===== src/rtl/mux_scan_pkg.sv =====
// -----------------------------------------------------------------------------
// mux_scan_pkg
// Shared definitions for the 8:1 multiplexer scan sequencer:
//   - FSM state encoding (IDLE, SCAN, FIN)
//   - channel count NCH, select width AW, settle counter width CNT_W
//   - first_enabled(): lowest enabled channel at or above a start index
// Compile-time option used by the importers: MUX_SCAN_MASK_EN
// -----------------------------------------------------------------------------
package mux_scan_pkg;

  localparam int NCH   = 8;
  localparam int AW    = 3;
  localparam int CNT_W = 4;

  typedef enum logic [1:0] {
    IDLE = 2'd0,
    SCAN = 2'd1,
    FIN  = 2'd2
  } state_e;

  typedef struct packed {
    logic          found;
    logic [AW-1:0] ch;
  } chan_sel_t;

  // Lowest channel index >= from whose mask bit is set. 'from' is one bit
  // wider than a channel index so that "past channel 7" is representable.
  function automatic chan_sel_t first_enabled(input logic [NCH-1:0] mask,
                                              input logic [AW:0]    from);
    chan_sel_t r;
    r.found = 1'b0;
    r.ch    = {AW{1'b0}};
    // Walk downward so the last hit is the lowest qualifying channel.
    for (int i = NCH - 1; i >= 0; i--) begin
      if (mask[i] && (i >= int'(from))) begin
        r.found = 1'b1;
        r.ch    = i[AW-1:0];
      end else begin
        r.found = r.found;
      end
    end
    return r;
  endfunction

endpackage


===== src/rtl/scan_settle_cnt.sv =====
// -----------------------------------------------------------------------------
// scan_settle_cnt
// Settle down-counter for the scan sequencer. Load has priority over
// decrement; the counter stops at zero.
// Ports:
//   clk_i       clock, rising edge
//   rst_ni      synchronous active-low reset (clears the count)
//   load_i      load load_val_i into the counter
//   en_i        decrement by one when non-zero
//   load_val_i  reload value (settle cycles minus one)
//   zero_o      high while the count is zero
// -----------------------------------------------------------------------------
module scan_settle_cnt
  import mux_scan_pkg::*;
(
  input  logic             clk_i,
  input  logic             rst_ni,
  input  logic             load_i,
  input  logic             en_i,
  input  logic [CNT_W-1:0] load_val_i,
  output logic             zero_o
);

  logic [CNT_W-1:0] cnt_q;
  logic [CNT_W-1:0] cnt_d;

  // Next count: load, else saturating decrement, else hold.
  always_comb begin
    cnt_d = cnt_q;
    if (load_i) begin
      cnt_d = load_val_i;
    end else if (en_i && (cnt_q != {CNT_W{1'b0}})) begin
      cnt_d = cnt_q - {{(CNT_W-1){1'b0}}, 1'b1};
    end else begin
      cnt_d = cnt_q;
    end
  end

  // Count register with synchronous reset.
  always_ff @(posedge clk_i) begin
    if (!rst_ni) begin
      cnt_q <= {CNT_W{1'b0}};
    end else begin
      cnt_q <= cnt_d;
    end
  end

  assign zero_o = (cnt_q == {CNT_W{1'b0}});

endmodule


===== src/rtl/mux_scan_seq.sv =====
// -----------------------------------------------------------------------------
// mux_scan_seq
// Scans the channels of an external 8:1 multiplexer: drives the select A,
// waits SETTLE cycles per channel, samples Y into the result bit for that
// channel, and publishes the full result on Q with a one-cycle DONE pulse.
// Parameter:
//   SETTLE  cycles each select is held before sampling (1..15)
// Ports:
//   CLK     clock, rising edge
//   RST_N   synchronous active-low reset
//   START   scan request (ignored unless idle)
//   A       channel select to the multiplexer
//   Y       selected data bit from the multiplexer
//   Q       last completed scan result, bit n = channel n
//   BUSY    high while scanning
//   DONE    one-cycle pulse when a scan completes
//   MASK    channel enables, latched at START (only with MUX_SCAN_MASK_EN)
// Compile-time option: MUX_SCAN_MASK_EN adds MASK and channel skipping.
// -----------------------------------------------------------------------------
module mux_scan_seq
  import mux_scan_pkg::*;
#(
  parameter int SETTLE = 2
) (
  input  logic           CLK,
  input  logic           RST_N,
`ifdef MUX_SCAN_MASK_EN
  input  logic [NCH-1:0] MASK,
`endif
  input  logic           START,
  output logic [AW-1:0]  A,
  input  logic           Y,
  output logic [NCH-1:0] Q,
  output logic           BUSY,
  output logic           DONE
);

  localparam logic [CNT_W-1:0] SETTLE_M1 = CNT_W'(SETTLE - 1);

  state_e         state_q, state_d;
  logic [AW-1:0]  a_q, a_d;
  logic [NCH-1:0] q_q, q_d;
  logic [NCH-1:0] res_q, res_d;
  logic [NCH-1:0] mask_q, mask_d;
  logic [NCH-1:0] mask_in_s;
  logic [NCH-1:0] res_smp_s;
  chan_sel_t      fe_start_s;
  chan_sel_t      fe_next_s;
  logic           cnt_load_s;
  logic           cnt_en_s;
  logic           cnt_zero_s;

`ifdef MUX_SCAN_MASK_EN
  assign mask_in_s = MASK;
`else
  assign mask_in_s = {NCH{1'b1}};
`endif

  // First channel of a new scan, and the next channel above the current one.
  assign fe_start_s = first_enabled(mask_in_s, {(AW+1){1'b0}});
  assign fe_next_s  = first_enabled(mask_q, {1'b0, a_q} + {{AW{1'b0}}, 1'b1});

  scan_settle_cnt u_settle (
    .clk_i      (CLK),
    .rst_ni     (RST_N),
    .load_i     (cnt_load_s),
    .en_i       (cnt_en_s),
    .load_val_i (SETTLE_M1),
    .zero_o     (cnt_zero_s)
  );

  // State and datapath registers with synchronous reset.
  always_ff @(posedge CLK) begin
    if (!RST_N) begin
      state_q <= IDLE;
      a_q     <= {AW{1'b0}};
      q_q     <= {NCH{1'b0}};
      res_q   <= {NCH{1'b0}};
      mask_q  <= {NCH{1'b0}};
    end else begin
      state_q <= state_d;
      a_q     <= a_d;
      q_q     <= q_d;
      res_q   <= res_d;
      mask_q  <= mask_d;
    end
  end

  // Next-state and datapath update.
  always_comb begin
    state_d    = state_q;
    a_d        = a_q;
    q_d        = q_q;
    res_d      = res_q;
    mask_d     = mask_q;
    cnt_load_s = 1'b0;
    cnt_en_s   = 1'b0;
    // Working result with the current channel's sample folded in.
    res_smp_s      = res_q;
    res_smp_s[a_q] = Y;
    case (state_q)
      IDLE: begin
        if (START) begin
          state_d    = SCAN;
          mask_d     = mask_in_s;
          res_d      = {NCH{1'b0}};
          cnt_load_s = 1'b1;
          // With nothing enabled A keeps its value; SCAN exits at once.
          if (fe_start_s.found) begin
            a_d = fe_start_s.ch;
          end else begin
            a_d = a_q;
          end
        end else begin
          state_d = IDLE;
        end
      end
      SCAN: begin
        if (mask_q == {NCH{1'b0}}) begin
          state_d = FIN;
          q_d     = res_q;
        end else if (!cnt_zero_s) begin
          cnt_en_s = 1'b1;
        end else begin
          res_d = res_smp_s;
          if (fe_next_s.found) begin
            a_d        = fe_next_s.ch;
            cnt_load_s = 1'b1;
          end else begin
            state_d = FIN;
            q_d     = res_smp_s;
          end
        end
      end
      FIN: begin
        state_d = IDLE;
      end
      default: begin
        state_d = IDLE;
      end
    endcase
  end

  // Status outputs decoded from the registered state.
  always_comb begin
    BUSY = 1'b0;
    DONE = 1'b0;
    case (state_q)
      SCAN: begin
        BUSY = 1'b1;
        DONE = 1'b0;
      end
      FIN: begin
        BUSY = 1'b0;
        DONE = 1'b1;
      end
      default: begin
        BUSY = 1'b0;
        DONE = 1'b0;
      end
    endcase
  end

  assign A = a_q;
  assign Q = q_q;

endmodule


===== config.mk =====
export PLATFORM = asap7
export DESIGN_NAME = mux_scan_seq
export DESIGN_NICKNAME = d
export VERILOG_FILES = /design/src/rtl/mux_scan_pkg.sv /design/src/rtl/scan_settle_cnt.sv /design/src/rtl/mux_scan_seq.sv
export SDC_FILE = /design/constraint.sdc
export NUM_CORES = 1
export LEC_CHECK = 0
export BUFFER_PORTS_ARGS = -buffer_cell BUFx2_ASAP7_75t_R
export CORE_MARGIN = 2.5
export CORE_UTILIZATION = 50
export CORNER = TC
export CTS_CLUSTER_DIAMETER = 15
export DETAILED_ROUTE_END_ITERATION = 7
export PLACE_DENSITY = 0.71
export SYNTH_ARGS = -nofsm -noshare
export SYNTH_HDL_FRONTEND = slang
export SYNTH_SLANG_ARGS = --single-unit

===== constraint.sdc =====
# times in ps, capacitances in fF
create_clock -name CLK -period 500 [get_ports CLK]
set_clock_uncertainty 5 [all_clocks]
set_input_delay 25 -clock CLK [delete_from_list [all_inputs] [get_ports CLK]]
set_output_delay 25 -clock CLK [all_outputs]
set_load 3 [all_outputs]

==> run metrics, run 1 <==
Max stage delay cell, worst path DFFHQNx1; M4 wire length 52 microns; share of cells above drive strength 1 33.84%; M3 WL 226 microns; GRT Total Usage 3.939%; Diodes inserted 0; top-count cell post-synth DFFHQNx1; Routed WL per cell 1.927 microns; async set or reset register ratio after synthesis 0%; Crit Path Max Fanout 21; Mapped Cells 196; run status completed; Hold Path Cell Cnt 2; Mapped Nets 200; predominant post-synthesis flop cell DFFHQNx1; yosys warns 1; Hold WS 13.31 ps; starting density of the core 52.46%; DRT M2 WL 188 microns; post-synth top area cell DFFHQNx1; H-tree levels 1; r2r worst-path depth 4; cell family with most CP delay flip-flops; fin nets 204; Clock Pin Slew Worst Setup and Hold Paths 43 ps; Filler Cells Inserted 260; pwr dens 4505 nW/um^2; setup ws final 161.0 ps; crit start category register; Die Height 12.02 microns; dpl ws 185.9 ps; VDD IR max 0.001313 V; CTS Buffer Depth 2; register area share after synthesis 30.73%; WL final 478 microns; antenna viol nets, final 0; Tcrit/Tclk final 67.81%; vias in the first global route 1614; CP peak stage delay 130 ps; # setup viols final 0; die area 144.6 sq um; top cells by area, synth DFFHQNx1 31%, AND4x1 5.8%, OA21x2 5.4%, AO31x2 4.7%, AO21x1 4.6%; CTS root buf BUFx2; Core ar. 47.02 sq um; Post-Syn Area 24.67 sq um; Hold Path Class in -> reg; Yosys cell types 37; RSZ-0062 raised after global routing no; relative slew slack 45.86%; max-cap viol count 0; Slew @ Worst Pin 173.2 ps; Yosys top cell area share 30.73%; postcts setup bufs 0; via count 1816; CP Capture Type primary output; largest net degree at the start of global routing 26; CTS tree built; hpwl dp 351.3 microns; DRC 0; CP Class reg -> out; Die X 12.02 microns; First-pass DRT Iterations 3; PortBufs 16; Achievable Freq 2950 MHz; CP Data Required Time 470 ps; Leak 22.75 nW; final hold vios 0; final setup TNS 0 ps; cts bufs inserted 3; I/O pins 17; synth-to-layout area growth 5.143%; Avg Cell Area, Syn 0.1259 sq um; Critical Path AT 309 ps; WP buf/inv 2; Post-CTS Hold Buffers 0; top post-synthesis cells by count 26 x DFFHQNx1, 23 x INVx1, 14 x AND4x1, 13 x AO21x1, 13 x OA21x2; post-layout minimum cycle time 339.0 ps; Synth Register Bits 26; first-pass GRT wire length 783 microns; worst skew pair latency 52 ps; max layer used M5; Iter 0 DRT Violations 65; Cell Chain, Critical Path INVx1, BUFx2; number of placement rows 25; RePlAce Congestion 0.5097; total grt overflow 0; clk sinks 26; Vias/cell 7.323; Post-CTS Resized 0; fin. max-slew vios 0; cell count along the critical path 2; final core occ 55.16%
## sequential cells by signal, indices dropped and copies added (netlist names)
signal          cells
Q                   8
mask_q              1
res_q               8
state_q             2
A                   3
u_settle.cnt_q      4
## cell families after synthesis
logic type	synth area share, %
AOI/OAI and AO/OA	27.72
buffers and inverters	11.29
DFF	30.73
and+or+nand+nor	30.26
## where the power goes
group          switching (mW)  internal, mW  total, mW
Clock                  0.0180       0.00632     0.0244
Combinational          0.0144        0.0105     0.0249
Sequential            0.00330        0.0643     0.0676
Total                  0.0357        0.0811      0.117
## metrics by stage
step / power [mW] / area, sq um / cells
floorplan: 0.09243 / 24.67 / 196
global route: 0.1209 / 25.94 / 248
CTS: 0.1177 / 25.94 / 248
finish: 0.1168 / 25.94 / 248
global placement: 0.09519 / 25.72 / 245
detailed placement: 0.09555 / 25.72 / 245
## placed cells by master (no fill, tap or decap), types with 2 or more instances in the layout
cell type / synthesis / final
AOI21x1: 2 / 2
AO31x2: 5 / 5
AND4x1: 14 / 14
AOI211x1: 2 / 2
INVx3: 2 / 2
AO21x2: 3 / 3
OAI21x1: 2 / 2
DFFHQNx1: 26 / 26
OR4x1: 5 / 5
OA211x2: 9 / 9
NAND3x1: 3 / 3
NAND2x1: 4 / 4
AO21x1: 13 / 13
OR5x1: 4 / 4
BUFx2: 10 / 19
NOR2x1: 6 / 6
OA21x2: 13 / 13
AND3x1: 10 / 10
AO32x1: 7 / 7
NOR3x1: 3 / 3
OR3x1: 6 / 6
AND2x2: 6 / 6
INVx1: 23 / 23
## layer usage
| layer | vias to the layer above | track usage, % |
|---|---|---|
| M1 | 723 | - |
| M2 | 961 | 9.355 |
| M3 | 123 | 7.357 |
| M4 | 9 | 1.459 |
| M5 | 0 | 0.8549 |
| M6 | 0 | 0 |
| M7 | - | 0 |
## area by class of cell
cell class / instances / area (sq um) / share of cell area, %
clock buffers: 3 / 0.2187 / 0.8432
inverters: 26 / 1.210 / 4.666
multi-input cells: 127 / 14.30 / 55.14
flip-flops and latches: 26 / 7.582 / 29.23
well taps: 50 / 1.458 / 5.621
repair buffers: 16 / 1.166 / 4.497
## final timing paths
path	to	slack, ps	from
setup reg to reg	Q[5]$_SDFFE_PN0P_	178	A[1]$_SDFFE_PN0P_
hold / removal	state_q[1]$_SDFFE_PN0P_	13	RST_N
setup / recovery	A[1]	161	A[1]$_SDFFE_PN0P_
hold reg to reg	Q[0]$_SDFFE_PN0P_	53	Q[0]$_SDFFE_PN0P_
(Power assumes the default switching activity.)
==> run 2, diff against run 1 <==
==> constraint.sdc (replaced) <==
# times in ps, capacitances in fF
create_clock -name CLK -period 345 [get_ports CLK]
set_clock_uncertainty 5 [all_clocks]
set_input_delay 17.25 -clock CLK [delete_from_list [all_inputs] [get_ports CLK]]
set_output_delay 17.25 -clock CLK [all_outputs]
set_load 3 [all_outputs]
==> run 2 against run 1 <==
Total power rose by 51%. Die area unchanged. Wire length grew 4.0%. Clock-buffer cell count is 1 higher. Global-route usage is 0.092 points higher. Critical path type unchanged. Critical endpoint is now A[2].
==> run metrics, run 2 (same netlist as run 1, synthesis figures left out) <==
dpl ws 77.00 ps (-108.9 ps); First-pass DRT Iterations 3 (unchanged); Vias/cell 7.246 (-1.0%); relative slew slack 62.87% (+17 points); Slew @ Worst Pin 118.8 ps (-54.43 ps); Critical Path AT 255 ps (-54 ps); Die Height 12.02 microns (unchanged); CP Capture Type primary output; Core ar. 47.02 sq um (unchanged); RSZ-0062 raised after global routing no; CTS root buf BUFx2; WL final 497 microns (+4.0%); CTS tree built; number of placement rows 25 (unchanged); area occupied by multi-input gates 14.30 sq um (unchanged); Filler Cells Inserted 257 (-1.2%); PortBufs 16 (unchanged); CP Class reg -> out; fin nets 207 (+1.5%); run status completed; final hold vios 0 (unchanged); postcts setup bufs 0 (unchanged); commonest cells after routing, fill and taps aside 26 x DFFHQNx1, 23 x INVx1, 19 x BUFx2, 14 x AND4x1; Post-CTS Resized 0 (unchanged); final setup TNS 0 ps (unchanged); CTS Buffer Depth 2 (unchanged); Crit Path Max Fanout 13 (-38%); cts bufs inserted 3 (unchanged); VDD IR max 0.001405 V (+7.0%); H-tree levels 1 (unchanged); pwr dens 6726 nW/um^2 (+49%); DRC 0 (unchanged); antenna viol nets, final 0 (unchanged); crit start category register; Leak 23.50 nW (+3.3%); share of cells above drive strength 1 35.15% (+1.3 points); worst skew pair latency 52 ps (about the same); CP Data Required Time 323 ps (-147 ps); Diodes inserted 0 (unchanged); max-cap viol count 0 (unchanged); Clock Pin Slew Worst Setup and Hold Paths 46 ps (+3 ps); Routed WL per cell 1.972 microns (+2.3%); via count 1826 (+0.55%); die area 144.6 sq um (unchanged); most common cell after layout, fill and taps aside DFFHQNx1; Hold Path Class in -> reg; Max stage delay cell, worst path DFFHQNx1; Cell Chain, Critical Path INVx1, BUFx2; synth-to-layout area growth 6.680%; CP peak stage delay 94 ps (-36 ps); first-pass GRT wire length 800 microns (+2.2%); hpwl dp 362 microns (+3.0%); I/O pins 17 (unchanged); WP buf/inv 2 (unchanged); clk sinks 26 (unchanged); Tcrit/Tclk final 80.48%; RePlAce Congestion 0.5163 (+1.3%); cell family with most CP delay buffers and inverters; Iter 0 DRT Violations 82 (+26%); vias in the first global route 1716 (+6.3%); largest net degree at the start of global routing 26 (unchanged); Achievable Freq 3602 MHz; # setup viols final 0 (unchanged); starting density of the core 52.46% (unchanged); fin. max-slew vios 0 (unchanged); total grt overflow 0 (unchanged); setup ws final 67.34 ps (-93.63 ps); post-layout minimum cycle time 277.7 ps; Post-CTS Hold Buffers 0 (unchanged); Die X 12.02 microns (unchanged); Register Area 7.582 sq um (unchanged); GRT Total Usage 4.031% (+0.092 points)
## run 2: metrics by stage
step           instance area (sq um)  std cells  hold slack [ps]  power [mW]  util, %
5_1_grt                        26.32        252            4.019      0.1816    55.97
2_1_floorplan                  24.67        196            28.27      0.1339        -
6_report                       26.32        252            4.249      0.1770    55.97
3_3_place_gp                   25.98        248            53.92      0.1383    55.26
3_5_place_dp                   25.98        248            54.08      0.1389    55.26
4_1_cts                        26.32        252            1.513      0.1776    55.97
## run 2: worst paths after layout
kind,start,to,slack (ps),depth (start not counted)
max,A[2]$_SDFFE_PN0P_,A[2],67,2
min,RST_N,state_q[1]$_SDFFE_PN0P_,4,2
max reg2reg,A[2]$_SDFFE_PN0P_,Q[0]$_SDFFE_PN0P_,69,4
min reg2reg,Q[0]$_SDFFE_PN0P_,Q[0]$_SDFFE_PN0P_,54,1
## run 2: worst register-to-register path, stage delays in order (launching register included)
cell	delay, ps
DFFHQNx1	97
NOR3x1	38
AO21x1	53
OA211x2	58
AOI211x1	15
## run 2: power by group
| group | switching, mW | leakage (nW) | total (mW) | internal (mW) |
|---|---|---|---|---|
| Sequential | 0.00439 | 5.75 | 0.0975 | 0.0932 |
| Combinational | 0.0218 | 17.4 | 0.0372 | 0.0154 |
| Clock | 0.0279 | 0.341 | 0.0422 | 0.0143 |
| Total | 0.0541 | 23.5 | 0.177 | 0.123 |
## run 2: final cells by class
| type | instances | share of cell area, % |
|---|---|---|
| clock buffer | 4 | 1.274 |
| sequential | 26 | 28.81 |
| timing repair buffer | 19 | 5.429 |
| inverter | 26 | 4.598 |
| tap | 50 | 5.540 |
| multi-input combinational | 127 | 54.35 |
## run 2: routing by layer
metal | GRT usage, % | vias to the layer above | share of wire [%] | routed length [microns]
M7 | 0 | - | 0 | 0
M6 | 0 | 0 | 0 | 0
M5 | 1.076 | 0 | 2.6 | 13
M4 | 1.459 | 10 | 11 | 57
M3 | 7.665 | 115 | 47 | 232
M2 | 9.271 | 971 | 39 | 193
M1 | - | 730 | - | -
